<file path="config.mk">
export PLATFORM = asap7
export DESIGN_NAME = tx_pingpong_ctrl_flat
export DESIGN_NICKNAME = d
export VERILOG_FILES = /design/src/rtl/tx_pingpong_if.sv /design/src/rtl/tx_pingpong_ctrl.sv /design/src/flat_wrapper.sv
export SDC_FILE = /design/constraint.sdc
export NUM_CORES = 1
export LEC_CHECK = 0
export ABC_AREA = 0
export BUFFER_PORTS_ARGS = -buffer_cell BUFx2_ASAP7_75t_R
export CORE_MARGIN = 1
export CORE_UTILIZATION = 59
export CORNER = BC
export CTS_CLUSTER_DIAMETER = 25
export DETAILED_ROUTE_END_ITERATION = 10
export GPL_ROUTABILITY_DRIVEN = 0
export PLACE_DENSITY = 0.82
export SLEW_MARGIN = 5
export SYNTH_ARGS = -nofsm -noshare
export SYNTH_HDL_FRONTEND = slang
export SYNTH_SLANG_ARGS = --single-unit
</file>
<file path="constraint.sdc">
# times in ps, capacitances in fF
create_clock -name clk -period 270 [get_ports clk]
set_input_delay 67.5 -clock clk [delete_from_list [all_inputs] [get_ports clk]]
set_output_delay 67.5 -clock clk [all_outputs]
set_load 10 [all_outputs]
</file>
<file path="src/rtl/tx_pingpong_if.sv">
// Handshake bundle between the TX ping-pong scheduler (slave) and its writer/reader clients (master).
interface tx_pingpong_if #(
    parameter int unsigned ADDR_NBIT = 8
);
    // Writer side
    logic                 wr_req;
    logic                 wr_grant;
    logic                 wr_vd;
    logic                 wr_eop;
    logic                 wr_bank;
    logic [ADDR_NBIT-1:0] wr_addr;
    // Reader side
    logic                 rd_sop;
    logic                 rd_bank;
    logic [ADDR_NBIT:0]   rd_len;
    logic                 rd_done;
    // Status
    logic                 full;
    logic                 empty;
    logic                 ovf_err;
    logic                 tmo_err;

    modport master (
        output wr_req, wr_vd, wr_eop, rd_done,
        input  wr_grant, wr_bank, wr_addr, rd_sop, rd_bank, rd_len,
        input  full, empty, ovf_err, tmo_err
    );

    modport slave (
        input  wr_req, wr_vd, wr_eop, rd_done,
        output wr_grant, wr_bank, wr_addr, rd_sop, rd_bank, rd_len,
        output full, empty, ovf_err, tmo_err
    );
endinterface

</file>
<file path="src/rtl/tx_pingpong_ctrl.sv">
// Two-bank ping-pong scheduler for the TX buffer: grants banks to the writer, hands finished packets
// to the reader in write order. Optional reader watchdog enabled by `define TX_PP_TIMEOUT_EN.
module tx_pingpong_ctrl #(
    parameter int unsigned ADDR_NBIT   = 8,
    parameter int unsigned TIMEOUT_CYC = 65535
) (
    input  logic         clk,
    input  logic         rst,
    tx_pingpong_if.slave bus
);

    typedef enum logic [1:0] {BkFree, BkFilling, BkReady, BkSending} bank_st_e;
    typedef enum logic {WIdle, WFill} wr_st_e;
    typedef enum logic {RIdle, RBusy} rd_st_e;

    localparam logic [ADDR_NBIT-1:0] AddrLast = '1;
    localparam logic [ADDR_NBIT-1:0] AddrOne  = 1;
    localparam logic [ADDR_NBIT:0]   LenOne   = 1;

    bank_st_e             bank_q [2];
    bank_st_e             bank_d [2];
    logic [ADDR_NBIT:0]   len_q  [2];
    logic [ADDR_NBIT:0]   len_d  [2];

    wr_st_e               wr_st_q, wr_st_d;
    logic                 wr_grant_q, wr_grant_d;
    logic                 wr_bank_q, wr_bank_d;
    logic [ADDR_NBIT-1:0] wr_addr_q, wr_addr_d;

    rd_st_e               rd_st_q, rd_st_d;
    logic                 rd_sop_q, rd_sop_d;
    logic                 rd_bank_q, rd_bank_d;
    logic [ADDR_NBIT:0]   rd_len_q, rd_len_d;

    logic                 full_q, full_d;
    logic                 empty_q, empty_d;
    logic                 ovf_err_q, ovf_err_d;

`ifdef TX_PP_TIMEOUT_EN
    localparam logic [15:0] TmoLast = 16'(TIMEOUT_CYC - 1);

    logic [15:0]          tmo_cnt_q, tmo_cnt_d;
    logic                 tmo_err_q, tmo_err_d;
`endif

    // Writer and reader never move the same bank in one cycle: the writer only touches a
    // FREE/FILLING bank, the reader only a READY/SENDING one, so both updates can merge freely.
    always_comb begin
        bank_d     = bank_q;
        len_d      = len_q;
        wr_st_d    = wr_st_q;
        wr_grant_d = wr_grant_q;
        wr_bank_d  = wr_bank_q;
        wr_addr_d  = wr_addr_q;
        ovf_err_d  = ovf_err_q;
        rd_st_d    = rd_st_q;
        rd_sop_d   = 1'b0;
        rd_bank_d  = rd_bank_q;
        rd_len_d   = rd_len_q;
`ifdef TX_PP_TIMEOUT_EN
        tmo_cnt_d  = tmo_cnt_q;
        tmo_err_d  = 1'b0;
`endif

        unique case (wr_st_q)
            WIdle: begin
                if (bus.wr_req && (bank_q[wr_bank_q] == BkFree)) begin
                    wr_st_d           = WFill;
                    wr_grant_d        = 1'b1;
                    wr_addr_d         = '0;
                    bank_d[wr_bank_q] = BkFilling;
                end
            end
            WFill: begin
                if (bus.wr_vd) begin
                    // A beat landing on the last word closes the packet even without eop.
                    if (bus.wr_eop || (wr_addr_q == AddrLast)) begin
                        len_d[wr_bank_q]  = {1'b0, wr_addr_q} + LenOne;
                        bank_d[wr_bank_q] = BkReady;
                        wr_bank_d         = ~wr_bank_q;
                        wr_addr_d         = '0;
                        wr_grant_d        = 1'b0;
                        wr_st_d           = WIdle;
                        if (!bus.wr_eop) begin
                            ovf_err_d = 1'b1;
                        end
                    end else begin
                        wr_addr_d = wr_addr_q + AddrOne;
                    end
                end
            end
        endcase

        unique case (rd_st_q)
            RIdle: begin
                if (bank_q[rd_bank_q] == BkReady) begin
                    rd_sop_d          = 1'b1;
                    rd_len_d          = len_q[rd_bank_q];
                    bank_d[rd_bank_q] = BkSending;
                    rd_st_d           = RBusy;
`ifdef TX_PP_TIMEOUT_EN
                    tmo_cnt_d         = '0;
`endif
                end
            end
            RBusy: begin
                if (bus.rd_done) begin
                    bank_d[rd_bank_q] = BkFree;
                    rd_bank_d         = ~rd_bank_q;
                    rd_st_d           = RIdle;
`ifdef TX_PP_TIMEOUT_EN
                end else if (tmo_cnt_q == TmoLast) begin
                    bank_d[rd_bank_q] = BkFree;
                    rd_bank_d         = ~rd_bank_q;
                    rd_st_d           = RIdle;
                    tmo_err_d         = 1'b1;
                end else begin
                    tmo_cnt_d = tmo_cnt_q + 16'd1;
`endif
                end
            end
        endcase

        full_d  = (bank_d[0] != BkFree) && (bank_d[1] != BkFree);
        empty_d = (bank_d[0] == BkFree) && (bank_d[1] == BkFree);
    end

    always_ff @(posedge clk or posedge rst) begin
        if (rst) begin
            bank_q[0]  <= BkFree;
            bank_q[1]  <= BkFree;
            len_q[0]   <= '0;
            len_q[1]   <= '0;
            wr_st_q    <= WIdle;
            wr_grant_q <= 1'b0;
            wr_bank_q  <= 1'b0;
            wr_addr_q  <= '0;
            ovf_err_q  <= 1'b0;
            rd_st_q    <= RIdle;
            rd_sop_q   <= 1'b0;
            rd_bank_q  <= 1'b0;
            rd_len_q   <= '0;
            full_q     <= 1'b0;
            empty_q    <= 1'b1;
`ifdef TX_PP_TIMEOUT_EN
            tmo_cnt_q  <= '0;
            tmo_err_q  <= 1'b0;
`endif
        end else begin
            bank_q[0]  <= bank_d[0];
            bank_q[1]  <= bank_d[1];
            len_q[0]   <= len_d[0];
            len_q[1]   <= len_d[1];
            wr_st_q    <= wr_st_d;
            wr_grant_q <= wr_grant_d;
            wr_bank_q  <= wr_bank_d;
            wr_addr_q  <= wr_addr_d;
            ovf_err_q  <= ovf_err_d;
            rd_st_q    <= rd_st_d;
            rd_sop_q   <= rd_sop_d;
            rd_bank_q  <= rd_bank_d;
            rd_len_q   <= rd_len_d;
            full_q     <= full_d;
            empty_q    <= empty_d;
`ifdef TX_PP_TIMEOUT_EN
            tmo_cnt_q  <= tmo_cnt_d;
            tmo_err_q  <= tmo_err_d;
`endif
        end
    end

    assign bus.wr_grant = wr_grant_q;
    assign bus.wr_bank  = wr_bank_q;
    assign bus.wr_addr  = wr_addr_q;
    assign bus.rd_sop   = rd_sop_q;
    assign bus.rd_bank  = rd_bank_q;
    assign bus.rd_len   = rd_len_q;
    assign bus.full     = full_q;
    assign bus.empty    = empty_q;
    assign bus.ovf_err  = ovf_err_q;
`ifdef TX_PP_TIMEOUT_EN
    assign bus.tmo_err  = tmo_err_q;
`else
    assign bus.tmo_err  = 1'b0;
`endif

endmodule

</file>
<file path="src/flat_wrapper.sv">
// flat-port wrapper written by rule: the top's interface ports become plain ports
module tx_pingpong_ctrl_flat 
#(
    parameter int unsigned ADDR_NBIT   = 8,
    parameter int unsigned TIMEOUT_CYC = 65535
)
  (clk, rst, bus_wr_req, bus_wr_vd, bus_wr_eop, bus_rd_done, bus_wr_grant, bus_wr_bank, bus_wr_addr, bus_rd_sop, bus_rd_bank, bus_rd_len, bus_full, bus_empty, bus_ovf_err, bus_tmo_err);
  tx_pingpong_if #(.ADDR_NBIT(ADDR_NBIT)) bus_i ();
  input  logic clk;
  input  logic rst;
  input wire logic [$bits(bus_i.wr_req)-1:0] bus_wr_req;
  input wire logic [$bits(bus_i.wr_vd)-1:0] bus_wr_vd;
  input wire logic [$bits(bus_i.wr_eop)-1:0] bus_wr_eop;
  input wire logic [$bits(bus_i.rd_done)-1:0] bus_rd_done;
  output wire logic [$bits(bus_i.wr_grant)-1:0] bus_wr_grant;
  output wire logic [$bits(bus_i.wr_bank)-1:0] bus_wr_bank;
  output wire logic [$bits(bus_i.wr_addr)-1:0] bus_wr_addr;
  output wire logic [$bits(bus_i.rd_sop)-1:0] bus_rd_sop;
  output wire logic [$bits(bus_i.rd_bank)-1:0] bus_rd_bank;
  output wire logic [$bits(bus_i.rd_len)-1:0] bus_rd_len;
  output wire logic [$bits(bus_i.full)-1:0] bus_full;
  output wire logic [$bits(bus_i.empty)-1:0] bus_empty;
  output wire logic [$bits(bus_i.ovf_err)-1:0] bus_ovf_err;
  output wire logic [$bits(bus_i.tmo_err)-1:0] bus_tmo_err;
  assign bus_i.wr_req = bus_wr_req;
  assign bus_i.wr_vd = bus_wr_vd;
  assign bus_i.wr_eop = bus_wr_eop;
  assign bus_i.rd_done = bus_rd_done;
  assign bus_wr_grant = bus_i.wr_grant;
  assign bus_wr_bank = bus_i.wr_bank;
  assign bus_wr_addr = bus_i.wr_addr;
  assign bus_rd_sop = bus_i.rd_sop;
  assign bus_rd_bank = bus_i.rd_bank;
  assign bus_rd_len = bus_i.rd_len;
  assign bus_full = bus_i.full;
  assign bus_empty = bus_i.empty;
  assign bus_ovf_err = bus_i.ovf_err;
  assign bus_tmo_err = bus_i.tmo_err;
  tx_pingpong_ctrl #(.ADDR_NBIT(ADDR_NBIT), .TIMEOUT_CYC(TIMEOUT_CYC)) u_core (.clk(clk), .rst(rst), .bus(bus_i));
endmodule
</file>
==> results of run 1 <==
==> cells in the final DEF, fill, tap and decap left out, drive strengths merged, types with 3 or more instances in the layout <==
| cell type | netlist | layout |
|---|---|---|
| OAI21 | 12 | 12 |
| TIEHI | 1 | 48 |
| AND4 | 3 | 3 |
| DFFASRHQN | 48 | 48 |
| AOI21 | 22 | 22 |
| AO32 | 3 | 3 |
| OR3 | 6 | 6 |
| AND2 | 14 | 14 |
| OAI22 | 4 | 4 |
| INV | 37 | 38 |
| AO21 | 21 | 21 |
| NAND2 | 13 | 13 |
| XNOR2 | 7 | 7 |
| BUF | 17 | 43 |
| OA21 | 6 | 6 |
| AO211 | 3 | 3 |
| AND3 | 24 | 24 |
==> final cells by class <==
cell class	count	area, um2	share of cell area
clock buffer	7	0.671	0.0157
clock inverter	1	0.0729	0.00171
inverter	37	1.62	0.0379
multi-input combinational	147	15.6	0.365
sequential	48	18.2	0.426
tap	56	1.63	0.0382
tie	49	2.14	0.0502
timing repair buffer	36	2.78	0.0652
==> worst paths after layout <==
kind / start / to / slack, ps / cells past startpoint
setup / recovery: u_core.bus.rd_bank$_DFFE_PP0P_ / bus_rd_bank / 29 / 2
hold reg to reg: u_core.bus.wr_grant$_DFFE_PP0P_ / u_core.bus.wr_grant$_DFFE_PP0P_ / 39 / 1
setup reg to reg: u_core.bus.wr_addr[2]$_DFFE_PP0P_ / u_core.len_q[17]$_DFFE_PP0P_ / 44 / 4
hold / removal: u_core.bus.wr_grant$_DFFE_PP0P_ / u_core.bus.wr_grant$_DFFE_PP0P_ / 39 / 1
min in group asynchronous: rst / u_core.bus.rd_bank$_DFFE_PP0P_ / 41 / 2
max in group asynchronous: rst / u_core.bus.wr_addr[1]$_DFFE_PP0P_ / 166 / 3
==> where the power goes <==
part           total, W  internal, W  leakage, nW  switching (W)
combinational  0.000651     0.000259         13.6       0.000392
sequential     0.000513     0.000405         5.54       0.000109
clock          0.000142    0.0000573        0.538      0.0000851
total           0.00131     0.000721         19.7       0.000586
==> metrics by stage <==
stage          utilization  worst slack (ps)  power, W  hold WS, ps  std cells
4_1_cts              0.722              30.6   0.00131         38.6        381
3_3_place_gp         0.709              48.3   0.00117         37.9        373
2_1_floorplan            -              66.9   0.00109         36.9        298
6_report             0.722              28.5   0.00131         38.8        381
5_1_grt              0.722              21.2   0.00135         39.6        381
3_5_place_dp         0.709              46.1   0.00117         38.4        373
==> per-layer routing <==
metal | GRT usage | share of wire | wire [um] | vias up
M7 | 0 | 0 | 0 | -
M3 | 0.146 | 0.48 | 274 | 169
M1 | - | - | - | 927
M5 | 0.0202 | 0.023 | 13 | 0
M2 | 0.182 | 0.37 | 215 | 1343
M6 | 0 | 0 | 0 | 0
M4 | 0.0281 | 0.12 | 71 | 19
==> state kept, by name, summed over array words and instances (netlist names) <==
register	count
u_core.bus.empty	1
u_core.bus.wr_bank	1
u_core.len_q	18
u_core.bus.wr_addr	8
u_core.bus.rd_sop	1
u_core.bus.rd_len	9
u_core.rd_st_q	1
u_core.bus.ovf_err	1
u_core.wr_st_q	1
u_core.bus.wr_grant	1
u_core.bus.full	1
u_core.bus.rd_bank	1
u_core.bank_q	4
==> cells by family (layout without fill, tap and decap cells) <==
kind of cell    Yosys count  count (layout)  synth area share
compound gates           74              74             0.232
xor+xnor                  7               7            0.0305
buf+inv                  54              81            0.0803
flops                    48              48             0.494
other cells               2              49           0.00237
simple gates             66              66             0.161
==> worst max-delay path, stage by stage (launching register included) <==
cell         delay (ps)
DFFASRHQNx1          78
INVx1                20
BUFx2                29
==> results.ini, run 1 <==
[run_status]
status = completed

[setup_path]
startpoint_type = register
critPathKind = register to output pin
endpoint_kind = output pin
cp.required_ps = 203
crit_arrival_ps = 174
cp_max_fo = 15

[sta]
fin_setup_tns_ps = 0
slew_viol_final = 0
finalHoldViolations = 0
fmax_ghz = 4.14
setup_viol = 0
fin_skew_ps = 3.78
rsz0062_at_grt = no
maxSlewHeadroom = 0.713
timing.final.crit_share = 0.894
worst_slew_pin_slew_ps = 91.7
period_needed_ps = 241

[hold_path]
hp-class = register to register

[cells_and_area]
post-route-cell-area_um2 = 42.7
num-nets-final = 330
drive_gt1_frac = 0.237
diodes = 0
area_delta_synth_final_pct = 15.9
nFillCells = 315

[logic_synthesis]
synth_cell_types = 28
async_reset_ff_frac = 1.00
synth_flop_cell = DFFASRHQNx1
synth_area_leaders = DFFASRHQNx1, AOI21x1, AND3x1
ys_seq_elements = 48
synth_cells = 251
avgSynthCellArea_um2 = 0.147
synth_top_area_share = 0.494
synth_warnings = 1
synth_largest_area_cell = DFFASRHQNx1
synth_most_common_cell = DFFASRHQNx1
netlist_area_um2 = 36.9
yosys-top-cells-count = DFFASRHQNx1, INVx1, AND3x1
seq_area_frac_synth = 0.494

[placed_design]
dpl-instance-area_um2 = 42.0
hpwl_um = 440
io_buffers = 29

[floorplanning]
die_h_um = 9.90
die_w_um = 9.90
coreArea_um2 = 59.2
dieArea_um2 = 98.1
ios = 31
rows = 28
initial_utilization = 0.623

[routing]
vias = 2458
first_pass_iters = 4
drc = 0
drtIter0Drc = 63
wl_um = 575
wl_per_cell_um = 1.51
avgViaCountPerCell = 6.45
postRouteAntennaNets = 0

[clock_tree]
cts_root_buffer = BUFx2
cts_sinks = 48
cts_max_path_buffers = 2
cts-hold-fix-buffers = 0
clkTransAtPathRegs_ps = 31
tritoncts = done
cts-resized-gates = 0
clk_latency_ps = 41
postCtsSetupBuffers = 0
cts_buffers = 5
htreeDepth = 2

[job]
drv_cap = 0

[power]
irDropWorstVdd_mv = 5.48
power_density_mw_per_mm2 = 30600
p_leak_nw = 19.7

[grt]
grt_max_degree = 35
grt.total_usage = 0.0763
gr-total-overflow = 0
grt_pass1_wl_um = 1000
grt_pass1_vias = 2239

(Power assumes the default switching activity.)
==> run 2: changes to the inputs <==
--- a/config.mk
+++ b/config.mk
@@ -8,12 +8,13 @@
 export ABC_AREA = 0
 export BUFFER_PORTS_ARGS = -buffer_cell BUFx2_ASAP7_75t_R
 export CORE_MARGIN = 1
-export CORE_UTILIZATION = 59
+export CORE_UTILIZATION = 60
 export CORNER = BC
+export CTS_BUF_LIST = BUFx4_ASAP7_75t_R BUFx8_ASAP7_75t_R
 export CTS_CLUSTER_DIAMETER = 25
 export DETAILED_ROUTE_END_ITERATION = 10
 export GPL_ROUTABILITY_DRIVEN = 0
-export PLACE_DENSITY = 0.82
+export PLACE_DENSITY = 0.83
 export SLEW_MARGIN = 5
 export SYNTH_ARGS = -nofsm -noshare
 export SYNTH_HDL_FRONTEND = slang
==> run 2 against run 1 <==
  * Register-to-register slack got worse by 4 ps
  * Sequential power decreased by 1%
  * Global-route usage decreased by 0.20 points
  * Final cell count increased by 0.26%
  * First-iteration DRC count decreased by 13%
  * Worst hold slack got worse by 0.54 ps
  * Count of clock-buffer cells in the layout decreased by 1
  * Die area decreased by 1.3%
  * Clock power about the same
  * Sequential share of layout area decreased by 0.087 points
  * Via count decreased by 2.7%
==> results.ini, run 2 (same netlist as run 1, synthesis figures left out) <==
[clock_tree]
cts_buffers = 5  ; unchanged
postCtsSetupBuffers = 0  ; unchanged
clkTransAtPathRegs_ps = 20  ; -11 ps
clk_latency_ps = 43  ; +2 ps
htreeDepth = 2  ; unchanged
cts-resized-gates = 0  ; unchanged
cts_root_buffer = BUFx4
cts_sinks = 48  ; unchanged
tritoncts = done
cts_max_path_buffers = 2  ; unchanged
cts-hold-fix-buffers = 0  ; unchanged

[setup_path]
endpoint_kind = register
critPathKind = register to register
cp_top_family = simple AND/OR/NAND/NOR gates
cp_cell_sequence = OR4x1, OAI21x1, BUFx3, NAND2x2, OAI21x1
worstSetupStartpoint = u_core.bus.wr_addr[2]$_DFFE_PP0P_
cp.required_ps = 298  ; +96 ps
crit_arrival_ps = 258  ; +84 ps
cp_slowest_cell = DFFASRHQNx1
crit_cells = 5  ; +3
rr_startpoint = u_core.bus.wr_addr[2]$_DFFE_PP0P_
crit_top_cell = OAI21x1
cp_max_fo = 17  ; +2
worst-path-buf-inv = 1  ; -1
worst_r2r_path_depth = 5  ; +1
startpoint_type = register
cpPeakStageDelay_ps = 60  ; -18 ps

[floorplanning]
coreArea_um2 = 58.8  ; -0.69%
rows = 28  ; unchanged
die_h_um = 9.84  ; -0.67%
dieArea_um2 = 96.8  ; -1.3%
ios = 31  ; unchanged
die_w_um = 9.84  ; -0.67%
initial_utilization = 0.627  ; +0.00432

[cells_and_area]
largest_reg_flops = 18  ; unchanged
finish.utilization = 0.728  ; +0.00650
drive_gt1_frac = 0.239  ; +0.00234
mostFrequentLayoutCells = DFFASRHQNx1, TIEHIx1, INVx1, BUFx2, AND3x1
largest_register = u_core.len_q
area_delta_synth_final_pct = 16.2
diodes = 0  ; unchanged
num-nets-final = 331  ; +0.30%

[routing]
wl_um = 585  ; +1.7%
avgViaCountPerCell = 6.26  ; -3.0%
postRouteAntennaNets = 0  ; unchanged
drc = 0  ; unchanged
drtIter0Drc = 55  ; -13%
wl_m3_um = 300  ; +9.5%
m2Wirelength_um = 220  ; +2.3%
vias = 2391  ; -2.7%
first_pass_iters = 3  ; -1
wl_per_cell_um = 1.53  ; +1.5%
m4_length_um = 50  ; -30%

[grt]
grt_max_degree = 34  ; -2.9%
grtUsagem3 = 0.152  ; +0.00619
gr-total-overflow = 0  ; unchanged
grt_pass1_vias = 2153  ; -3.8%
grtUsagem4 = 0.0254  ; -0.00273
busiest_layer = M2
m2_usage = 0.167  ; -0.0154
grt.total_usage = 0.0743  ; -0.00198
grt_pass1_wl_um = 950  ; -5.4%

[placed_design]
pre_cts_ws_ps = 45.3  ; -0.815 ps
io_buffers = 29  ; unchanged
hpwl_um = 463  ; +5.2%

[sta]
worst_slew_pin_slew_ps = 103  ; +10.9 ps
fin_ws_ps = 40.1  ; +11.6 ps
period_needed_ps = 230  ; -11.6 ps
setup_viol = 0  ; unchanged
fmax_ghz = 4.35  ; +5.0%
timing.final.crit_share = 0.851  ; -0.0428
fin_skew_ps = 3.35  ; -0.436 ps
rsz0062_at_grt = no
fin_setup_tns_ps = 0  ; unchanged
maxSlewHeadroom = 0.680  ; -0.0339
whs_ps = 38.3  ; -0.540 ps
slew_viol_final = 0  ; unchanged
finalHoldViolations = 0  ; unchanged

[run_status]
status = completed

[power]
p_leak_nw = 19.7  ; +0.33%
irDropWorstVdd_mv = 5.79  ; +5.7%
power_density_mw_per_mm2 = 30500  ; -0.14%

[hold_path]
min_from = u_core.bus.wr_grant$_DFFE_PP0P_
worstHoldPathCells = 1  ; unchanged
hp-class = register to register

[job]
drv_cap = 0  ; unchanged

run 2: cell count changes in the layout (fill, tap and decap cells not counted), sizes merged:
| cell | change |
|---|---|
| INV | +1 |
run 2: per-stage QoR:
step / area [um2] / std cells / total power (W)
floorplan: 38.9 / 298 / 0.00109
global placement: 42.1 / 374 / 0.00117
detailed placement: 42.1 / 374 / 0.00118
CTS: 42.8 / 382 / 0.00131
global route: 42.8 / 382 / 0.00134
finish: 42.8 / 382 / 0.00131
run 2: layout make-up:
class | count | area (um2)
Clock inverter | 2 | 0.131
Sequential cell | 48 | 18.2
Tap cell | 56 | 1.63
Clock buffer | 6 | 0.612
Fill cell | 312 | 16.0
Multi-Input combinational cell | 147 | 15.6
Tie cell | 49 | 2.14
Inverter | 37 | 1.62
Timing Repair Buffer | 37 | 2.87
run 2: worst paths after layout:
| check | endpoint | slack (ps) |
|---|---|---|
| min reg2reg | u_core.bus.wr_grant$_DFFE_PP0P_ | 38 |
| min | u_core.bus.wr_grant$_DFFE_PP0P_ | 38 |
| max reg2reg | u_core.len_q[7]$_DFFE_PP0P_ | 40 |
| min in group asynchronous | u_core.bus.rd_sop$_DFF_PP0_ | 45 |
| max in group asynchronous | u_core.len_q[15]$_DFFE_PP0P_ | 162 |
| max | u_core.len_q[7]$_DFFE_PP0P_ | 40 |
run 2: power breakdown:
group          total, W  switching, W  internal (W)
Clock          0.000140     0.0000838     0.0000565
Sequential     0.000507      0.000102      0.000405
Combinational  0.000660      0.000399      0.000261
Total           0.00131      0.000584      0.000723
run 2: routing by layer:
layer / up-vias / part of all wire
M1: 929 / -
M2: 1315 / 0.38
M3: 128 / 0.51
M4: 19 / 0.085
M5: 0 / 0.022
M6: 0 / 0
M7: - / 0
run 2: worst reg2reg max path: stages (launching register included):
cell and delay [ps]:
DFFASRHQNx1 60, OR4x1 41, OAI21x1 40, BUFx3 36
NAND2x2 22, OAI21x1 17
